The PDK used here is ASAP7 with modified .lib files: the timing, capacitance and power values were changed, while the .lef, .gds and wire RC files are unchanged. All results below are for the modified .lib, and differ from what the original PDK gives.

$ cat config.mk
export PLATFORM = asap7
export DESIGN_NAME = mem_arbiter
export DESIGN_NICKNAME = d
export VERILOG_FILES = /design/src/rtl/mem_arbiter_pkg.sv /design/src/rtl/mem_arbiter_id_fifo.sv /design/src/rtl/mem_arbiter.sv
export SDC_FILE = /design/constraint.sdc
export NUM_CORES = 1
export LEC_CHECK = 0
export BUFFER_PORTS_ARGS = -buffer_cell BUFx2_ASAP7_75t_R
export CAP_MARGIN = 40
export CELL_PAD_IN_SITES_DETAIL_PLACEMENT = 1
export CELL_PAD_IN_SITES_GLOBAL_PLACEMENT = 1
export CORE_MARGIN = 1.5
export CORE_UTILIZATION = 23
export CORNER = TC
export CTS_BUF_LIST = BUFx4_ASAP7_75t_R BUFx8_ASAP7_75t_R
export DETAILED_ROUTE_END_ITERATION = 12
export GPL_TIMING_DRIVEN = 0
export HOLD_SLACK_MARGIN = 15.0
export PLACE_DENSITY = 0.95
export SETUP_SLACK_MARGIN = 40.0
export SKIP_LAST_GASP = 1
export SLEW_MARGIN = 30
export SYNTH_ARGS = -nofsm -noshare
export SYNTH_HDL_FRONTEND = slang
export SYNTH_SLANG_ARGS = --single-unit
export TC_NLDM_LIB_FILES = /design/modified/asap7sc7p5t_AO_RVT_TT_nldm_211120.lib /design/modified/asap7sc7p5t_INVBUF_RVT_TT_nldm_220122.lib /design/modified/asap7sc7p5t_OA_RVT_TT_nldm_211120.lib /design/modified/asap7sc7p5t_SIMPLE_RVT_TT_nldm_211120.lib /design/modified/asap7sc7p5t_SEQ_RVT_TT_nldm_220123.lib
$ cat constraint.sdc
# times in ps, capacitances in fF
create_clock -name i_clk -period 670 [get_ports i_clk]
set_clock_uncertainty 20 [all_clocks]
set_input_delay 167.5 -clock i_clk [delete_from_list [all_inputs] [get_ports i_clk]]
set_output_delay 167.5 -clock i_clk [all_outputs]
set_load 2 [all_outputs]
$ cat src/rtl/mem_arbiter_pkg.sv
// Shared memory-system definitions: port identifiers, bus widths and
// default sizing for the two-port memory arbiter.
package mem_arbiter_pkg;

    localparam int ADDR_W    = 32;
    localparam int DATA_W    = 32;
    localparam int DEF_DEPTH = 4;
    localparam int DEF_BURST = 4;

    typedef enum logic {
        P_IMEM = 1'b0,
        P_DMEM = 1'b1
    } port_id_e;

    function automatic port_id_e other_port(input port_id_e id);
        return (id == P_IMEM) ? P_DMEM : P_IMEM;
    endfunction

endpackage

$ cat src/rtl/mem_arbiter_id_fifo.sv
// In-order FIFO of requester IDs for outstanding memory reads.
// Push on full and pop on empty are ignored, so the pointers can never wrap past each other.
module id_fifo #(
    parameter int WIDTH = 1,
    parameter int DEPTH = 4
) (
    input  logic             i_clk,
    input  logic             i_rst_n,
    input  logic             i_push,
    input  logic             i_pop,
    input  logic [WIDTH-1:0] i_din,
    output logic [WIDTH-1:0] o_head,
    output logic             o_full,
    output logic             o_empty
);

    localparam int AW = $clog2(DEPTH);

    logic [WIDTH-1:0] mem [DEPTH];
    logic [AW:0]      wr_ptr_q;
    logic [AW:0]      rd_ptr_q;
    logic             do_push;
    logic             do_pop;

    // Extra pointer MSB distinguishes full from empty when the indices match.
    assign o_empty = (wr_ptr_q == rd_ptr_q);
    assign o_full  = (wr_ptr_q[AW] != rd_ptr_q[AW]) &&
                     (wr_ptr_q[AW-1:0] == rd_ptr_q[AW-1:0]);
    assign do_push = i_push && !o_full;
    assign do_pop  = i_pop && !o_empty;
    assign o_head  = mem[rd_ptr_q[AW-1:0]];

    always_ff @(posedge i_clk or negedge i_rst_n) begin
        if (!i_rst_n) begin
            wr_ptr_q <= '0;
            rd_ptr_q <= '0;
        end else begin
            if (do_push) begin
                wr_ptr_q <= wr_ptr_q + 1'b1;
            end
            if (do_pop) begin
                rd_ptr_q <= rd_ptr_q + 1'b1;
            end
        end
    end

    always_ff @(posedge i_clk) begin
        if (do_push) begin
            mem[wr_ptr_q[AW-1:0]] <= i_din;
        end
    end

endmodule

$ cat src/rtl/mem_arbiter.sv
// Two-port (icache/dcache) memory arbiter: burst-limited round-robin issue,
// zero-latency forwarding, in-order read-response routing by tracked IDs.
module mem_arbiter
    import mem_arbiter_pkg::*;
#(
    parameter int DEPTH = DEF_DEPTH,
    parameter int BURST = DEF_BURST
) (
    input  logic              i_clk,
    input  logic              i_rst_n,

    output logic              o_p0_ready,
    input  logic [ADDR_W-1:0] i_p0_addr,
    input  logic              i_p0_ren,
    input  logic              i_p0_wen,
    input  logic [DATA_W-1:0] i_p0_wdata,
    output logic [DATA_W-1:0] o_p0_rdata,
    output logic              o_p0_valid,

    output logic              o_p1_ready,
    input  logic [ADDR_W-1:0] i_p1_addr,
    input  logic              i_p1_ren,
    input  logic              i_p1_wen,
    input  logic [DATA_W-1:0] i_p1_wdata,
    output logic [DATA_W-1:0] o_p1_rdata,
    output logic              o_p1_valid,

    input  logic              i_mem_ready,
    output logic [ADDR_W-1:0] o_mem_addr,
    output logic              o_mem_ren,
    output logic              o_mem_wen,
    output logic [DATA_W-1:0] o_mem_wdata,
    input  logic [DATA_W-1:0] i_mem_rdata,
    input  logic              i_mem_valid,

    output logic              o_err
);

    localparam int CNT_W = $clog2(BURST + 1);

    port_id_e         owner_q;
    port_id_e         owner_d;
    logic [CNT_W-1:0] burst_q;
    logic [CNT_W-1:0] burst_d;
    logic             err_q;

    logic             fifo_full;
    logic             fifo_empty;
    logic [0:0]       fifo_head;
    logic [0:0]       fifo_din;
    port_id_e         head_id;

    logic             owner_ready;
    logic             owner_ren;
    logic             owner_wen;
    logic             issue_rd;
    logic             issue_wr;
    logic             issue;
    logic             resp_ok;

    // Ready depends only on registered state and i_mem_ready, never on request strobes.
    assign owner_ready = i_mem_ready && !fifo_full;
    assign o_p0_ready  = owner_ready && (owner_q == P_IMEM);
    assign o_p1_ready  = owner_ready && (owner_q == P_DMEM);

    always_comb begin
        owner_ren   = i_p0_ren;
        owner_wen   = i_p0_wen;
        o_mem_addr  = i_p0_addr;
        o_mem_wdata = i_p0_wdata;
        if (owner_q == P_DMEM) begin
            owner_ren   = i_p1_ren;
            owner_wen   = i_p1_wen;
            o_mem_addr  = i_p1_addr;
            o_mem_wdata = i_p1_wdata;
        end
    end

    assign issue_rd  = owner_ready && owner_ren;
    assign issue_wr  = owner_ready && owner_wen;
    assign issue     = issue_rd || issue_wr;
    assign o_mem_ren = issue_rd;
    assign o_mem_wen = issue_wr;

    // Ownership passes on an idle owner cycle or when the burst allowance is used up.
    always_comb begin
        owner_d = owner_q;
        burst_d = burst_q;
        if (!issue || (burst_q == CNT_W'(BURST - 1))) begin
            owner_d = other_port(owner_q);
            burst_d = '0;
        end else begin
            burst_d = burst_q + 1'b1;
        end
    end

    always_ff @(posedge i_clk or negedge i_rst_n) begin
        if (!i_rst_n) begin
            owner_q <= P_IMEM;
            burst_q <= '0;
        end else begin
            owner_q <= owner_d;
            burst_q <= burst_d;
        end
    end

    assign fifo_din = owner_q;

    id_fifo #(
        .WIDTH (1),
        .DEPTH (DEPTH)
    ) u_id_fifo (
        .i_clk   (i_clk),
        .i_rst_n (i_rst_n),
        .i_push  (issue_rd),
        .i_pop   (i_mem_valid),
        .i_din   (fifo_din),
        .o_head  (fifo_head),
        .o_full  (fifo_full),
        .o_empty (fifo_empty)
    );

    assign head_id    = port_id_e'(fifo_head);
    assign resp_ok    = i_mem_valid && !fifo_empty;
    assign o_p0_valid = resp_ok && (head_id == P_IMEM);
    assign o_p1_valid = resp_ok && (head_id == P_DMEM);
    assign o_p0_rdata = i_mem_rdata;
    assign o_p1_rdata = i_mem_rdata;

    // A response with nothing outstanding is a protocol error; it sticks until reset.
    always_ff @(posedge i_clk or negedge i_rst_n) begin
        if (!i_rst_n) begin
            err_q <= 1'b0;
        end else if (i_mem_valid && fifo_empty) begin
            err_q <= 1'b1;
        end
    end

    assign o_err = err_q;

endmodule
$ cat asap7_excerpts/config.mk
# Excerpt of asap7/config.mk
# A value set with ?= is a default, which the design's own settings replace.
export DONT_USE_CELLS          = *x1p*_ASAP7* *xp*_ASAP7*
export DONT_USE_CELLS          += SDF* ICG*
export MIN_ROUTING_LAYER       ?= M2
export MIN_CLK_ROUTING_LAYER   ?= M4
export MAX_ROUTING_LAYER       ?= M7
$ cat asap7_excerpts/tech.lef
# Excerpt of asap7/lef/asap7_tech_1x_201209.lef
LAYER M2
  TYPE ROUTING ;
  DIRECTION HORIZONTAL ;
  WIDTH 0.018 ;
  PITCH 0.045 0.036 ;
END M2
LAYER M3
  TYPE ROUTING ;
  DIRECTION VERTICAL ;
  PITCH 0.036 ;
  WIDTH 0.018 ;
END M3
LAYER M4
  TYPE ROUTING ;
  DIRECTION HORIZONTAL ;
  PITCH 0.048 ;
  WIDTH 0.024 ;
END M4
LAYER M5
  TYPE ROUTING ;
  DIRECTION VERTICAL ;
  PITCH 0.048 ;
  WIDTH 0.024 ;
END M5
LAYER M6
  TYPE ROUTING ;
  DIRECTION HORIZONTAL ;
  PITCH 0.064 ;
  WIDTH 0.032 ;
END M6
LAYER M7
  TYPE ROUTING ;
  DIRECTION VERTICAL ;
  PITCH 0.064 ;
  WIDTH 0.032 ;
  TYPE ROUTING ;
  DIRECTION VERTICAL ;
END M7
# Excerpt of asap7/lef/asap7sc7p5t_28_R_1x_220121a.lef
SITE asap7sc7p5t
  CLASS CORE ;
  SIZE 0.054 BY 0.270 ;
END asap7sc7p5t
$ cat asap7_excerpts/setRC.tcl
# Excerpt of asap7/setRC.tcl
# kohm/um and fF/um, for estimates until the routed wires are extracted.
set_layer_rc -layer M2 -resistance 4.62311E-02 -capacitance 1.84542E-01
set_layer_rc -layer M3 -resistance 3.63251E-02 -capacitance 1.53955E-01
set_layer_rc -layer M4 -resistance 2.03083E-02 -capacitance 1.89434E-01
set_layer_rc -layer M5 -resistance 1.93005E-02 -capacitance 1.71593E-01
set_layer_rc -layer M6 -resistance 1.18619E-02 -capacitance 1.76146E-01
set_layer_rc -layer M7 -resistance 1.25311E-02 -capacitance 1.47030E-01
set_wire_rc -signal -resistance 3.23151E-02 -capacitance 1.73323E-01
set_wire_rc -clock -resistance 5.13971E-02 -capacitance 1.44549E-01
$ cat asap7_excerpts/modified/cells.lib
/* Modified .lib (not the original ASAP7 values) */
/* An excerpt, not the whole library; the values are the modified ones that the flow read. It holds,
   for a selection of cell families, the type with the most instances after synthesis of run 1. Some
   cells of the worst setup path after layout of run 1 are included. Some of that path's arcs have
   their delay table, with only the index points near the path's slews and loads. Further tables are
   examples, with their first few index points only. All files have the units and conditions of the
   first. Other cells, attributes and tables are omitted. */
/* /design/modified/asap7sc7p5t_AO_RVT_TT_nldm_211120.lib (modified) */
library (asap7sc7p5t_AO_RVT_TT_nldm_211120) {
  delay_model : table_lookup;
  capacitive_load_unit (1,ff);
  leakage_power_unit : "1pW";
  time_unit : "1ps";
  voltage_unit : "1V";
  nom_voltage : 0.7;
  lu_table_template (delay_template_7x7_x1) {
    variable_1 : input_net_transition;
    variable_2 : total_output_net_capacitance;
  }
  power_lut_template (power_template_7x7_x1) {
    variable_1 : input_transition_time;
    variable_2 : total_output_net_capacitance;
  }
  cell (AO21x1_ASAP7_75t_R) {
    area : 0.08748;
    leakage_power () {
      value : 124.973;
    }
    pin (Y) {
      direction : output;
      function : "(A1 * A2) + (B)";
      timing () {
        related_pin : "A1";
        timing_sense : positive_unate;
        timing_type : combinational;
        cell_rise (delay_template_7x7_x1) {
          index_1 ("20, 40, 80");
          index_2 ("0.72, 1.44, 2.88");
          values ( \
            "16.6006, 19.3436, 24.3308", \
            "19.2624, 22.0524, 27.1246", \
            "22.9662, 25.8397, 30.9909" \
          );
        }
      }
      internal_power () {
        related_pin : "B";
        when : "(!A1 * !A2)";
        rise_power (power_template_7x7_x1) {
          index_1 ("5, 10, 20");
          index_2 ("0.72, 1.44, 2.88");
          values ( \
            "0.0970291, 0.100921, 0.104107", \
            "0.0930355, 0.0967075, 0.100011", \
            "0.0891226, 0.0922173, 0.0963859" \
          );
        }
      }
    }
    pin (A1) {
      direction : input;
      capacitance : 0.544905;
      rise_capacitance : 0.544905;
      fall_capacitance : 0.536529;
    }
    pin (A2) {
      direction : input;
      capacitance : 0.55862;
      rise_capacitance : 0.55862;
      fall_capacitance : 0.558218;
    }
    pin (B) {
      direction : input;
      capacitance : 0.559322;
      rise_capacitance : 0.55322;
      fall_capacitance : 0.559322;
    }
  }
}
/* /design/modified/asap7sc7p5t_INVBUF_RVT_TT_nldm_220122.lib (modified) */
library (asap7sc7p5t_INVBUF_RVT_TT_nldm_211120) {
  lu_table_template (delay_template_7x7_x1) {
    variable_1 : input_net_transition;
    variable_2 : total_output_net_capacitance;
  }
  power_lut_template (power_template_7x7_x1) {
    variable_1 : input_transition_time;
    variable_2 : total_output_net_capacitance;
  }
  cell (BUFx2_ASAP7_75t_R) {
    area : 0.0729;
    leakage_power () {
      value : 208.732;
    }
    pin (Y) {
      direction : output;
      function : "A";
      timing () {
        related_pin : "A";
        timing_sense : positive_unate;
        timing_type : combinational;
        cell_rise (delay_template_7x7_x1) {
          index_1 ("10, 20, 40, 80, 160");
          index_2 ("1.44, 2.88, 5.76, 11.52");
          values ( \
            "24.9984, 29.3348, 37.4628, 52.6527", \
            "29.3142, 33.6798, 41.6263, 56.8127", \
            "36.4704, 40.9728, 49.0022, 64.2535", \
            "46.1677, 50.8042, 58.8918, 74.2251", \
            "58.938, 63.9801, 72.2002, 87.5699" \
          );
        }
      }
      internal_power () {
        related_pin : "A";
        rise_power (power_template_7x7_x1) {
          index_1 ("5, 10, 20");
          index_2 ("1.44, 2.88");
          values ( \
            "0.149462, 0.156609", \
            "0.146327, 0.152881", \
            "0.139802, 0.143986" \
          );
        }
      }
    }
    pin (A) {
      direction : input;
      capacitance : 0.710591;
      rise_capacitance : 0.710591;
      fall_capacitance : 0.710526;
    }
  }
  cell (INVx1_ASAP7_75t_R) {
    area : 0.04374;
    leakage_power () {
      value : 57.2979;
    }
    pin (Y) {
      direction : output;
      function : "!A";
      timing () {
        related_pin : "A";
        timing_sense : negative_unate;
        timing_type : combinational;
        cell_rise (delay_template_7x7_x1) {
          index_1 ("40, 80");
          index_2 ("5.76, 11.52");
          values ( \
            "41.5604, 65.0135", \
            "56.4924, 81.0713" \
          );
        }
      }
    }
    pin (A) {
      direction : input;
      capacitance : 0.719116;
      rise_capacitance : 0.719116;
      fall_capacitance : 0.718791;
    }
  }
}
/* /design/modified/asap7sc7p5t_OA_RVT_TT_nldm_211120.lib (modified) */
library (asap7sc7p5t_OA_RVT_TT_nldm_211120) {
  lu_table_template (delay_template_7x7_x1) {
    variable_1 : input_net_transition;
    variable_2 : total_output_net_capacitance;
  }
  cell (OA211x2_ASAP7_75t_R) {
    area : 0.11664;
    leakage_power () {
      value : 310.554;
    }
    pin (Y) {
      direction : output;
      function : "(A1 * B * C) + (A2 * B * C)";
      timing () {
        related_pin : "A1";
        timing_sense : positive_unate;
        timing_type : combinational;
        cell_rise (delay_template_7x7_x1) {
          index_1 ("5, 10, 20");
          index_2 ("1.44, 2.88, 5.76");
          values ( \
            "28.9146, 33.5162, 41.1991", \
            "30.4633, 35.0707, 42.7444", \
            "33.8651, 38.4558, 46.107" \
          );
        }
      }
    }
    pin (A1) {
      direction : input;
      capacitance : 0.575949;
      rise_capacitance : 0.570085;
      fall_capacitance : 0.575949;
    }
    pin (A2) {
      direction : input;
      capacitance : 0.609951;
      rise_capacitance : 0.609648;
      fall_capacitance : 0.609951;
    }
    pin (B) {
      direction : input;
      capacitance : 0.464698;
      rise_capacitance : 0.464698;
      fall_capacitance : 0.457308;
    }
    pin (C) {
      direction : input;
      capacitance : 0.477256;
      rise_capacitance : 0.477256;
      fall_capacitance : 0.46711;
    }
  }
}
/* /design/modified/asap7sc7p5t_SIMPLE_RVT_TT_nldm_211120.lib (modified) */
library (asap7sc7p5t_SIMPLE_RVT_TT_nldm_211120) {
  lu_table_template (delay_template_7x7_x1) {
    variable_1 : input_net_transition;
    variable_2 : total_output_net_capacitance;
  }
  power_lut_template (power_template_7x7_x1) {
    variable_1 : input_transition_time;
    variable_2 : total_output_net_capacitance;
  }
  cell (AND2x2_ASAP7_75t_R) {
    area : 0.08748;
    leakage_power () {
      value : 257.632;
    }
    pin (Y) {
      direction : output;
      function : "(A * B)";
      timing () {
        related_pin : "A";
        timing_sense : positive_unate;
        timing_type : combinational;
        cell_rise (delay_template_7x7_x1) {
          index_1 ("5, 10");
          index_2 ("1.44, 2.88");
          values ( \
            "20.014, 23.7046", \
            "21.2616, 24.941" \
          );
        }
      }
      internal_power () {
        related_pin : "B";
        rise_power (power_template_7x7_x1) {
          index_1 ("5, 10");
          index_2 ("1.44, 2.88, 5.76");
          values ( \
            "0.155836, 0.162891, 0.170115", \
            "0.152826, 0.159804, 0.167194" \
          );
        }
      }
    }
    pin (A) {
      direction : input;
      capacitance : 0.454326;
      rise_capacitance : 0.454326;
      fall_capacitance : 0.441897;
    }
    pin (B) {
      direction : input;
      capacitance : 0.494743;
      rise_capacitance : 0.494463;
      fall_capacitance : 0.494743;
    }
  }
  cell (NAND2x1_ASAP7_75t_R) {
    area : 0.08748;
    leakage_power () {
      value : 133.204;
    }
    pin (Y) {
      direction : output;
      function : "(!A) + (!B)";
      timing () {
        related_pin : "A";
        timing_sense : negative_unate;
        timing_type : combinational;
        cell_rise (delay_template_7x7_x1) {
          index_1 ("5, 10, 20");
          index_2 ("0.72, 1.44");
          values ( \
            "10.1696, 13.0745", \
            "11.8506, 14.8509", \
            "15.4357, 18.3794" \
          );
        }
      }
    }
    pin (A) {
      direction : input;
      capacitance : 0.910968;
      rise_capacitance : 0.910968;
      fall_capacitance : 0.877653;
    }
    pin (B) {
      direction : input;
      capacitance : 0.911105;
      rise_capacitance : 0.909736;
      fall_capacitance : 0.911105;
    }
  }
  cell (NOR2x1_ASAP7_75t_R) {
    area : 0.08748;
    leakage_power () {
      value : 160.022;
    }
    pin (Y) {
      direction : output;
      function : "(!A * !B)";
      timing () {
        related_pin : "A";
        timing_sense : negative_unate;
        timing_type : combinational;
        cell_rise (delay_template_7x7_x1) {
          index_1 ("5, 10, 20");
          index_2 ("0.72, 1.44");
          values ( \
            "8.26157, 10.759", \
            "9.60001, 12.1172", \
            "11.7251, 14.526" \
          );
        }
      }
    }
    pin (A) {
      direction : input;
      capacitance : 1.04141;
      rise_capacitance : 1.00229;
      fall_capacitance : 1.04141;
    }
    pin (B) {
      direction : input;
      capacitance : 1.05787;
      rise_capacitance : 1.05787;
      fall_capacitance : 1.0553;
    }
  }
  cell (OR4x2_ASAP7_75t_R) {
    area : 0.11664;
    leakage_power () {
      value : 194.378;
    }
    pin (Y) {
      direction : output;
      function : "(A) + (B) + (C) + (D)";
      timing () {
        related_pin : "A";
        timing_sense : positive_unate;
        timing_type : combinational;
        cell_rise (delay_template_7x7_x1) {
          index_1 ("5, 10, 20");
          index_2 ("1.44, 2.88, 5.76");
          values ( \
            "12.3843, 14.9933, 19.7454", \
            "13.7945, 16.3554, 21.1273", \
            "16.4201, 19.0054, 23.7608" \
          );
        }
      }
    }
    pin (A) {
      direction : input;
      capacitance : 0.689332;
      rise_capacitance : 0.689332;
      fall_capacitance : 0.688155;
    }
    pin (B) {
      direction : input;
      capacitance : 0.639829;
      rise_capacitance : 0.626235;
      fall_capacitance : 0.639829;
    }
    pin (C) {
      direction : input;
      capacitance : 0.636056;
      rise_capacitance : 0.622856;
      fall_capacitance : 0.636056;
    }
    pin (D) {
      direction : input;
      capacitance : 0.656256;
      rise_capacitance : 0.641985;
      fall_capacitance : 0.656256;
    }
  }
  cell (TIEHIx1_ASAP7_75t_R) {
    area : 0.04374;
    leakage_power () {
      value : 1.13111;
    }
    pin (H) {
      direction : output;
      function : "1";
    }
  }
  cell (XNOR2x2_ASAP7_75t_R) {
    area : 0.16038;
    leakage_power () {
      value : 217.614;
    }
    pin (Y) {
      direction : output;
      function : "(A * B) + (!A * !B)";
      timing () {
        related_pin : "A";
        timing_sense : positive_unate;
        timing_type : combinational;
        when : "B";
        cell_rise (delay_template_7x7_x1) {
          index_1 ("5, 10, 20");
          index_2 ("1.44, 2.88");
          values ( \
            "23.9082, 27.943", \
            "25.1688, 29.2031", \
            "27.6232, 31.6442" \
          );
        }
      }
    }
    pin (A) {
      direction : input;
      capacitance : 1.03101;
      rise_capacitance : 1.0265;
      fall_capacitance : 1.03101;
    }
    pin (B) {
      direction : input;
      capacitance : 0.996769;
      rise_capacitance : 0.996769;
      fall_capacitance : 0.885916;
    }
  }
}
/* /design/modified/asap7sc7p5t_SEQ_RVT_TT_nldm_220123.lib (modified) */
library (asap7sc7p5t_SEQ_RVT_TT_nldm_220123) {
  lu_table_template (delay_template_7x7) {
    variable_1 : input_net_transition;
    variable_2 : total_output_net_capacitance;
  }
  cell (DFFASRHQNx1_ASAP7_75t_R) {
    area : 0.37908;
    leakage_power () {
      value : 548.255;
    }
    pin (QN) {
      direction : output;
      function : "IQN";
      timing () {
        related_pin : "CLK";
        timing_sense : non_unate;
        timing_type : rising_edge;
        cell_fall (delay_template_7x7) {
          index_1 ("20, 40, 80");
          index_2 ("0.72, 1.44, 2.88");
          values ( \
            "70.0099, 77.1246, 88.2136", \
            "76.9127, 84.0359, 95.1282", \
            "86.9154, 94.0621, 105.158" \
          );
        }
      }
    }
    pin (CLK) {
      direction : input;
      capacitance : 0.620285;
      rise_capacitance : 0.620285;
      fall_capacitance : 0.617869;
    }
    pin (D) {
      direction : input;
      capacitance : 0.75265;
      rise_capacitance : 0.75265;
      fall_capacitance : 0.748732;
    }
    pin (RESETN) {
      direction : input;
      capacitance : 0.991319;
      rise_capacitance : 0.991319;
      fall_capacitance : 0.988014;
    }
    pin (SETN) {
      direction : input;
      capacitance : 1.44646;
      rise_capacitance : 1.4435;
      fall_capacitance : 1.44646;
    }
    ff (IQN,IQNN) {
      clear : "!SETN";
      clocked_on : "CLK";
      next_state : "!D";
      preset : "!RESETN";
    }
  }
}
# results with the modified .lib
Word level (Yosys, flattened, before mapping)
Memory sizes are Yosys's and may differ from the RTL's.
Cells that the tools add are included.
Cells by class
  $add $sub $neg: 3
  equal/unequal tests: 4
  muxes and demuxes: 8
  bitwise logic cells: 2
  reduce and logical (&&, ||, !) cells: 16
Operators with widths (count)
  32-bit two-way mux: 2
  1-bit logical AND: 11
  3-bit by 1-bit adder with 3-bit output, second input constant: 3
  1-bit two-way mux: 5
  3-bit by 2-bit == test with 1-bit output, second input constant: 1
  3-bit == test: 1
  1-bit zero test: 3
  3-bit two-way mux: 1
  2-bit == test: 1
  1-bit logical OR: 2
  1-bit NOT: 2
  1-bit inequality test: 1
Word-level totals
  register bits after elaboration: 11
  bits in writable memories: 4
  input bits: 168
  logic and storage cells: 39
  memories: 1
Memories
  u_id_fifo.mem: depth 4, width 1, read ports 1, clocked after memory_dff 0, wr ports 1, line mem_arbiter_id_fifo.sv:19  | logic [WIDTH-1:0] mem [DEPTH];

Logic depth before layout (Yosys ltp)
Gate-level depths: netlist of run 1.
  depth in word-level cells: 9
  mapped depth: 5
  gate-level depth less buffers: 4

Hierarchy
From an unflattened synthesis of run 1, not the netlist that was laid out.
Unflattened totals
  cells, all modules: 303
  area, all modules: 30.239 µm²
By module, submodules not included
  mem_arbiter: times used 1, cells an instance 238, area each 21.243 µm²
  id_fifo: times used 1, cells an instance 65, area each 8.996 µm²

Worst setup path after synthesis of run 1
Ideal clock, no wire load.
  path type: reg-to-output
  start point: register owner_q, in the netlist fifo_din
  end point: output port o_mem_addr[21]
  data arrival time: 269.0 ps
  required time: 482.5 ps
  setup slack: 213.6 ps
  cell stages (with the launch flop): 5
  path buffers: 2
  cells stage by stage: DFFASRHQNx1 > INVx1 > BUFx2 > BUFx2 > AO21x1
Between the ends
  cells in the longest elaborated chain, start to end: 1
Ends and longest elaborated chain
  start: declaration: line mem_arbiter.sv:41  | port_id_e owner_q;
  start signal: assignment: line mem_arbiter.sv:102  | owner_q <= owner_d;
  32-bit two-way mux: line mem_arbiter.sv:71  | if (owner_q == P_DMEM) begin
  end: declaration: line mem_arbiter.sv:29  | output logic [ADDR_W-1:0] o_mem_addr,
No other way between the ends.

Worst setup path in the final report of run 1
  start point: register owner_q, in the netlist fifo_din
  end point: output port o_mem_wdata[15]
Between the ends
  cells in the longest elaborated chain, start to end: 1
Ends and longest elaborated chain
  32-bit two-way mux: line mem_arbiter.sv:71
  end: declaration: line mem_arbiter.sv:32  | output logic [DATA_W-1:0] o_mem_wdata,
No other way between the ends.

Cells and area after synthesis of run 1, for the excerpt's cell types
Cells by type
  BUFx2: count 78, area of all instances 5.686 µm²
  AND2x2: count 71, area of all instances 6.211 µm²
  AO21x1: count 67, area of all instances 5.861 µm²
  DFFASRHQNx1: count 11, area of all instances 4.170 µm²
  INVx1: count 10, area of all instances 0.437 µm²
  XNOR2x2: count 9, area of all instances 1.443 µm²
  OA211x2: count 3, area of all instances 0.350 µm²
  OR4x2: count 2, area of all instances 0.233 µm²
  NAND2x1: count 2, area of all instances 0.175 µm²
  NOR2x1: count 1, area of all instances 0.087 µm²
  TIEHIx1: count 1, area of all instances 0.044 µm²
  types not in the excerpt (15): count 34, area of all instances 4.928 µm²
  total: count 289, area of all instances 29.627 µm²

Cell delays on the worst setup path of the routed design of run 1
Extracted parasitics: loads include the wires, and delays are computed at the effective capacitance, not at the whole load.
Start of the path
  path type: reg-to-output
  launch clock arrival: 70.3 ps
Arcs
  DFFASRHQNx1: timing arc CLK -> QN, edge in and out rise -> fall, input wire delay 0.0 ps, input transition 29.4 ps, fanout 2, output load 2.13 fF, cell delay 85.6 ps
  INVx1: timing arc A -> Y, edge in and out fall -> rise, input wire delay 0.2 ps, input transition 40.7 ps, fanout 6, output load 6.31 fF, cell delay 43.4 ps
  BUFx2: timing arc A -> Y, edge in and out rise -> rise, input wire delay 0.8 ps, input transition 65.7 ps, fanout 10, output load 9.44 fF, cell delay 64.8 ps
  BUFx2: timing arc A -> Y, edge in and out rise -> rise, input wire delay 0.8 ps, input transition 62.9 ps, fanout 10, output load 7.01 fF, cell delay 57.5 ps
  AO21x1: timing arc A1 -> Y, edge in and out rise -> rise, input wire delay 1.1 ps, input transition 48.3 ps, fanout 1, output load 1.15 fF, cell delay 21.7 ps
  BUFx2: timing arc A -> Y, edge in and out rise -> rise, input wire delay 0.2 ps, input transition 12.7 ps, fanout 1, output load 2.38 fF, cell delay 28.9 ps
At the end point
  data arrival time: 375.4 ps
  required time: 482.5 ps
  setup slack: 107.1 ps

# results with the modified .lib
==> impl_metrics.csv, run 1 <==
group,metric,value,unit
floorplan,die_x,14.3,um
clock_tree,hold_buffers,0,
sta,setup_tns,0,ps
job,cap_violations,0,
worst_setup_path,start_kind,"register",
sta,rsz0062_at_grt,"no",
synth,synth_most_common_cell,"BUFx2",
detailed_routing,first_pass_iters,3,
worst_setup_path,path_max_fanout,10,
synth,syn_inst,289,
worst_setup_path,crit_chain,"INVx1, BUFx2, BUFx2, AO21x1, BUFx2",
synth,yosysSeqAreaShare,18.0,%
floorplan,fp-row-count,41,
sta,period_share,84.0,%
floorplan,coreArea,125,um^2
finish,final_nets,744,
global_routing,gr-total-overflow,0,
sta,setup_violations,0,
synth,synth.avg_cell_area,0.103,um^2
detailed_routing,route.detailed.drc,0,
worst_setup_path,worst_setup_path_end_kind,"primary output",
detailed_routing,vias,3767,
worst_setup_path,worstPathArrival,375,ps
floorplan,dieArea,206,um^2
worst_setup_path,path_class,"register to primary output",
clock_tree,cts_buffers,3,
synth,ys_ff_latch,15,
synth,ys_types,26,
detailed_routing,drtIter0Drc,57,
worst_setup_path,slowest_delay,86,ps
synth,netlist_top_cells_count,"78 x BUFx2, 71 x AND2x2, 67 x AO21x1, 11 x DFFASRHQNx1, 10 x INVx1",
finish,area_growth,77.9,%
sta,fin_crit,563,ps
worst_hold_path,hold_class,"register to register",
synth,synth_area_leader_cell,"AND2x2",
placement,dp.final_hpwl,1440,um
detailed_routing,avgRoutedWirePerCell,2.37,um
global_routing,grt_max_degree,12,
finish,final_cells,657,
clock_tree,root_buffer,"BUFx4",
worst_setup_path,cpMostUsedCell,"BUFx2",
placement,dp_cells,651,
worst_setup_path,r2r_slack,332,ps
power,irDropWorstVdd,2.57,mV
finish,n_antenna_cell,0,
synth,ys_top_cells_by_area,"AND2x2 21%, AO21x1 20%, BUFx2 19%, DFFASRHQNx1 14%, XNOR2x2 4.9%",
synth,async_reset_ff_share,73.3,%
detailed_routing,drtAntennaViolNets,0,
sta,slew_headroom,70.5,%
status,run_status,"complete, no violations",
placement,io_buffers,270,
synth,synth_ff_type,"DFFASRHQNx1",
power,power.density,7700,mW/mm^2
global_routing,grt_pass1_wl,2270,um
floorplan,start_util,23.7,%
global_routing,grt_pass1_vias,3950,
sta,slew_viol_final,0,
power,p_leak,65.5,nW
synth,synth_area,29.6,um^2
worst_setup_path,crit_required,483,ps
clock_tree,h-tree-depth,1,
worst_setup_path,crit_slowest_cell,"DFFASRHQNx1",
clock_tree,cts_buffer_depth,2,
detailed_routing,routed_wl,1560,um
clock_tree,clk_latency,71,ps
floorplan,ios,303,
clock_tree,clock-sinks,15,
floorplan,die-height,14.3,um
synth,yosys_warnings,1,
sta,worst_slew_pin_slew,94.5,ps
sta,fmax,1.78,GHz
finish,layout-drive-gt1-share,78.3,%
clock_tree,cts.clk_slew.worst_paths,29,ps
sta,hold_viol_final,0,
clock_tree,cts_tree,"done",
finish,num-fill-cells,969,
global_routing,grt_usage,8.62,%
placement,globalplace.congestion,0.538,
detailed_routing,viasPerCell,5.73,
synth,synth_top_area_share,21.0,%
==> worst paths after layout <==
path,from,end,cells past startpoint
setup / recovery,fifo_din,o_mem_wdata[15],5
hold / removal,u_id_fifo.mem[3],u_id_fifo.mem[3],1
setup reg to reg,fifo_din,fifo_din,6
hold reg to reg,u_id_fifo.mem[3],u_id_fifo.mem[3],1
max in group asynchronous,i_rst_n,u_id_fifo.wr_ptr_q[1],1
min in group asynchronous,i_rst_n,u_id_fifo.wr_ptr_q[0],1
==> state kept, by name (all words and copies together) (netlist names) <==
name / cells
u_id_fifo.wr_ptr_q: 3
o_err: 1
burst_q: 3
fifo_din: 1
u_id_fifo.rd_ptr_q: 3
u_id_fifo.mem: 4
==> worst max-delay path, delay by kind of cell, from the launching register on <==
| kind | cells | cell delay [ps] |
|---|---|---|
| buffers and inverters | 4 | 195 |
| flip-flops | 1 | 86 |
| AO/OA/AOI/OAI | 1 | 22 |
==> stage by stage <==
step	instance area [um^2]	hold WS [ps]	power, mW	util (%)	setup WS, ps
2_1_floorplan	30.1	39.3	0.282	-	214
4_1_cts	52.7	42.2	0.411	42.2	101
3_5_place_dp	52.1	43.2	0.389	41.7	120
3_3_place_gp	52.1	42.2	0.382	41.7	122
5_1_grt	52.7	44.4	0.426	42.2	88.5
6_report	52.7	42.2	0.406	42.2	107
==> layout make-up <==
cell class	count	area, um^2	share of cell area [%]
plain buffers	79	5.83	11.1
clock buffers	3	0.306	0.581
clock inverters	1	0.0729	0.138
inverters	10	0.437	0.830
multi-input cells	184	18.0	34.1
flip-flops and latches	15	5.34	10.1
well taps	82	2.39	4.54
tie cells	11	0.481	0.913
repair buffers	272	19.9	37.7
==> where the power goes <==
group | switching [mW] | total, mW | internal (mW)
Clock | 0.0114 | 0.0189 | 0.00749
Combinational | 0.164 | 0.328 | 0.164
Sequential | 0.0166 | 0.0586 | 0.0419
Total | 0.192 | 0.406 | 0.213
==> cell usage in the layout (no fill, tap or decap), types with 2 or more instances in the layout <==
| master | Yosys | final |
|---|---|---|
| AOI21x1 | 5 | 5 |
| AO21x1 | 67 | 67 |
| TIEHIx1 | 1 | 11 |
| XNOR2x2 | 9 | 9 |
| BUFx3 | 0 | 2 |
| OR4x1 | 2 | 2 |
| OA211x2 | 3 | 3 |
| DFFASRHQNx1 | 11 | 11 |
| AND5x1 | 4 | 4 |
| AND3x1 | 3 | 3 |
| NAND2x1 | 2 | 2 |
| BUFx2 | 78 | 348 |
| OR3x1 | 2 | 2 |
| INVx1 | 10 | 10 |
| OAI21x1 | 2 | 2 |
| AND2x2 | 71 | 71 |
| OR4x2 | 2 | 2 |
| XOR2x2 | 5 | 5 |
| DFFHQNx1 | 4 | 4 |
| BUFx4 | 0 | 3 |
==> logic make-up (layout without fill, tap and decap cells) <==
group | Yosys count | count (layout) | share of synthesized area, %
xor+xnor | 14 | 14 | 7.58
flops | 15 | 15 | 18.0
compound gates | 80 | 80 | 25.6
other cells | 1 | 11 | 0.148
simple gates | 90 | 90 | 27.5
buf+inv | 89 | 365 | 21.2
==> per-layer routing <==
metal	track usage (%)	routed length, um	vias to the layer above
M7	0	0	-
M6	0	0	0
M5	7.44	249	0
M4	4.37	192	187
M3	15.9	640	354
M2	15.1	477	1777
M1	-	-	1449
==> timing repair <==
action / in CTS / in global routing
setup buffers: 2 / 0
gates resized for setup: 0 / 0
endpoints found under the setup margin: 22 / 0
Note: power is estimated with default switching activity, not from simulation.
==> run 2: changes to the inputs <==
--- a/config.mk
+++ b/config.mk
@@ -10,13 +10,13 @@
 export CELL_PAD_IN_SITES_DETAIL_PLACEMENT = 1
 export CELL_PAD_IN_SITES_GLOBAL_PLACEMENT = 1
 export CORE_MARGIN = 1.5
-export CORE_UTILIZATION = 23
+export CORE_UTILIZATION = 20
 export CORNER = TC
 export CTS_BUF_LIST = BUFx4_ASAP7_75t_R BUFx8_ASAP7_75t_R
 export DETAILED_ROUTE_END_ITERATION = 12
 export GPL_TIMING_DRIVEN = 0
 export HOLD_SLACK_MARGIN = 15.0
-export PLACE_DENSITY = 0.95
+export PLACE_DENSITY = 0.92
 export SETUP_SLACK_MARGIN = 40.0
 export SKIP_LAST_GASP = 1
 export SLEW_MARGIN = 30
==> constraint.sdc (replaced) <==
# times in ps, capacitances in fF
create_clock -name i_clk -period 460 [get_ports i_clk]
set_clock_uncertainty 20 [all_clocks]
set_input_delay 115 -clock i_clk [delete_from_list [all_inputs] [get_ports i_clk]]
set_output_delay 115 -clock i_clk [all_outputs]
set_load 2 [all_outputs]
# results with the modified .lib
==> run 2 against run 1 <==
Compared with the run above: routed wire length grew 3.1%; the run now ends with setup timing unresolved; clock-buffer cell count up 1; critical path type unchanged; hold slack got worse by 18 ps; highest routed layer unchanged; largest power group unchanged.
==> impl_metrics.csv, run 2 (synthesized netlist as in run 1, its figures left out) <==
group,metric,value,unit
status,run_status,"finished with violations",
worst_setup_path,path_class,"register to primary output",
floorplan,die-height,15.2,um
finish,final_common_cell,"BUFx2",
finish,final_nets,768,
placement,placed_area,52.3,um^2
power,power,0.743,mW
worst_setup_path,rr_endpoint,"u_id_fifo.wr_ptr_q[1]",
detailed_routing,wl_m2,506,um
detailed_routing,avgRoutedWirePerCell,2.34,um
clock_tree,cts_buffers,3,
worst_setup_path,worst_setup_path_end_kind,"primary output",
finish,final_cells,687,
floorplan,die_x,15.2,um
clock_tree,cts_tree,"done",
sta,worst_slew_pin_slew,88.0,ps
global_routing,grt_usage,7.66,%
detailed_routing,drtAntennaViolNets,0,
clock_tree,hold_buffers,0,
worst_setup_path,crit_required,325,ps
worst_setup_path,crit_family,"buffers and inverters",
sta,period_share,104,%
floorplan,dieArea,230,um^2
clock_tree,clock-sinks,15,
worst_setup_path,r2r_slack,122,ps
finish,largest_register_ff_count,4,
worst_setup_path,crit_chain,"BUFx3, BUFx12f, BUFx12f, AND2x2, AO21x1, BUFx2",
worst_setup_path,reg2regPathDepth,7,
worst_setup_path,cpMostUsedCell,"BUFx12f",
global_routing,grt_max_degree,12,
detailed_routing,drtIter0Drc,79,
job,cap_violations,0,
sta,fmax,2.10,GHz
global_routing,gr-total-overflow,0,
detailed_routing,viasPerCell,5.65,
clock_tree,root_buffer,"BUFx4",
worst_setup_path,critPathBufInv,4,
detailed_routing,wl_m3,648,um
floorplan,fp-row-count,44,
floorplan,start_util,20.5,%
worst_setup_path,start_kind,"register",
worst_setup_path,crit_slowest_cell,"DFFASRHQNx1",
detailed_routing,vias,3882,
finish,area_growth,101,%
sta,worst_slack,-17.0,ps
power,p_leak,82.8,nW
sta,hold_viol_final,0,
sta,slew_headroom,72.5,%
worst_setup_path,path_max_fanout,10,
detailed_routing,routed_wl,1610,um
worst_setup_path,cp.depth,6,
finish,final_area,59.6,um^2
global_routing,grt_pass1_wl,2200,um
clock_tree,clk_latency,71,ps
status,violations,"setup timing",
worst_setup_path,worstPathArrival,342,ps
clock_tree,cts.clk_slew.worst_paths,29,ps
finish,final_cell_mix,"301 x BUFx2, 66 x AO21x1, 50 x BUFx3, 38 x AND2x2, 34 x AND2x4",
detailed_routing,first_pass_iters,3,
finish,layout-drive-gt1-share,79.5,%
worst_setup_path,slowest_delay,83,ps
sta,slew_viol_final,0,
placement,dp_cells,657,
power,power.density,12400,mW/mm^2
finish,n_antenna_cell,0,
placement,io_buffers,270,
worst_hold_path,hold_class,"primary input to asynchronous set/reset pin",
detailed_routing,route.detailed.drc,0,
power,irDropWorstVdd,2.79,mV
sta,setup_violations,63,
detailed_routing,wl_m4,250,um
floorplan,coreArea,144,um^2
sta,fin_crit,477,ps
placement,globalplace.congestion,0.564,
worst_setup_path,r2r_start,"fifo_din",
clock_tree,h-tree-depth,1,
sta,rsz0062_at_grt,"yes",
detailed_routing,routed.top_layer,"M5",
placement,dp.final_hpwl,1360,um
global_routing,grt_pass1_vias,3920,
floorplan,ios,303,
clock_tree,cts_buffer_depth,2,
-- run 2: worst reg2reg max path: stages (launching register included) --
cell and delay [ps]:
DFFASRHQNx1 83, BUFx3 46, BUFx12f 37, AND2x4 28
AO21x2 26, BUFx3 31, AND3x1 20, XNOR2x2 31
-- run 2: worst max-delay path by stage --
stage                   from  slack [ps]             end
finish              fifo_din         -17  o_mem_addr[11]
global route        fifo_din         -27  o_mem_addr[28]
CTS                 fifo_din         -29       o_mem_ren
detailed placement  fifo_din         -34  o_mem_addr[25]
global placement    fifo_din         -37  o_mem_addr[25]
floorplan           fifo_din          56  o_mem_addr[21]
-- run 2: per-stage QoR --
step / hold WS, ps / setup TNS, ps / setup slack, ps / utilization (%)
after floorplan: 39.3 / 0 / 56.1 / -
after global placement: 41.6 / -1281 / -37.0 / 36.2
after detailed placement: 42.4 / -1178 / -33.5 / 36.2
after CTS: 26.7 / -1556 / -29.1 / 38.9
after global routing: 24.9 / -1395 / -26.7 / 41.3
final: 24.0 / -793 / -17.0 / 41.3
-- run 2: area by class of cell --
cell class	count	area, um^2
multi-input combinational	184	19.9
inverter	10	0.481
clock buffer	4	0.408
buffer	79	6.95
tie	11	0.481
tap	88	2.57
timing repair buffer	296	23.5
fill	1047	84.7
sequential	15	5.34
-- run 2: what timing repair did --
action / CTS / global route
gates cloned: 4 / 2
setup endpoints to repair: 70 / 70
gates resized for setup: 68 / 65
setup buffers: 11 / 9
hold endpoints to repair: 0 / 0
pin swaps: 12 / 25
-- run 2: report_power, final --
part	switching [mW]	internal, mW	total, mW
Sequential	0.0163	0.0610	0.0774
Combinational	0.292	0.344	0.636
Clock	0.0160	0.0134	0.0295
-- run 2: metal layers --
metal  vias to the layer above  track usage (%)
M7                           -                0
M6                           0                0
M5                           0             5.38
M4                         160             4.98
M3                         389             13.7
M2                        1836             14.0
M1                        1497                -
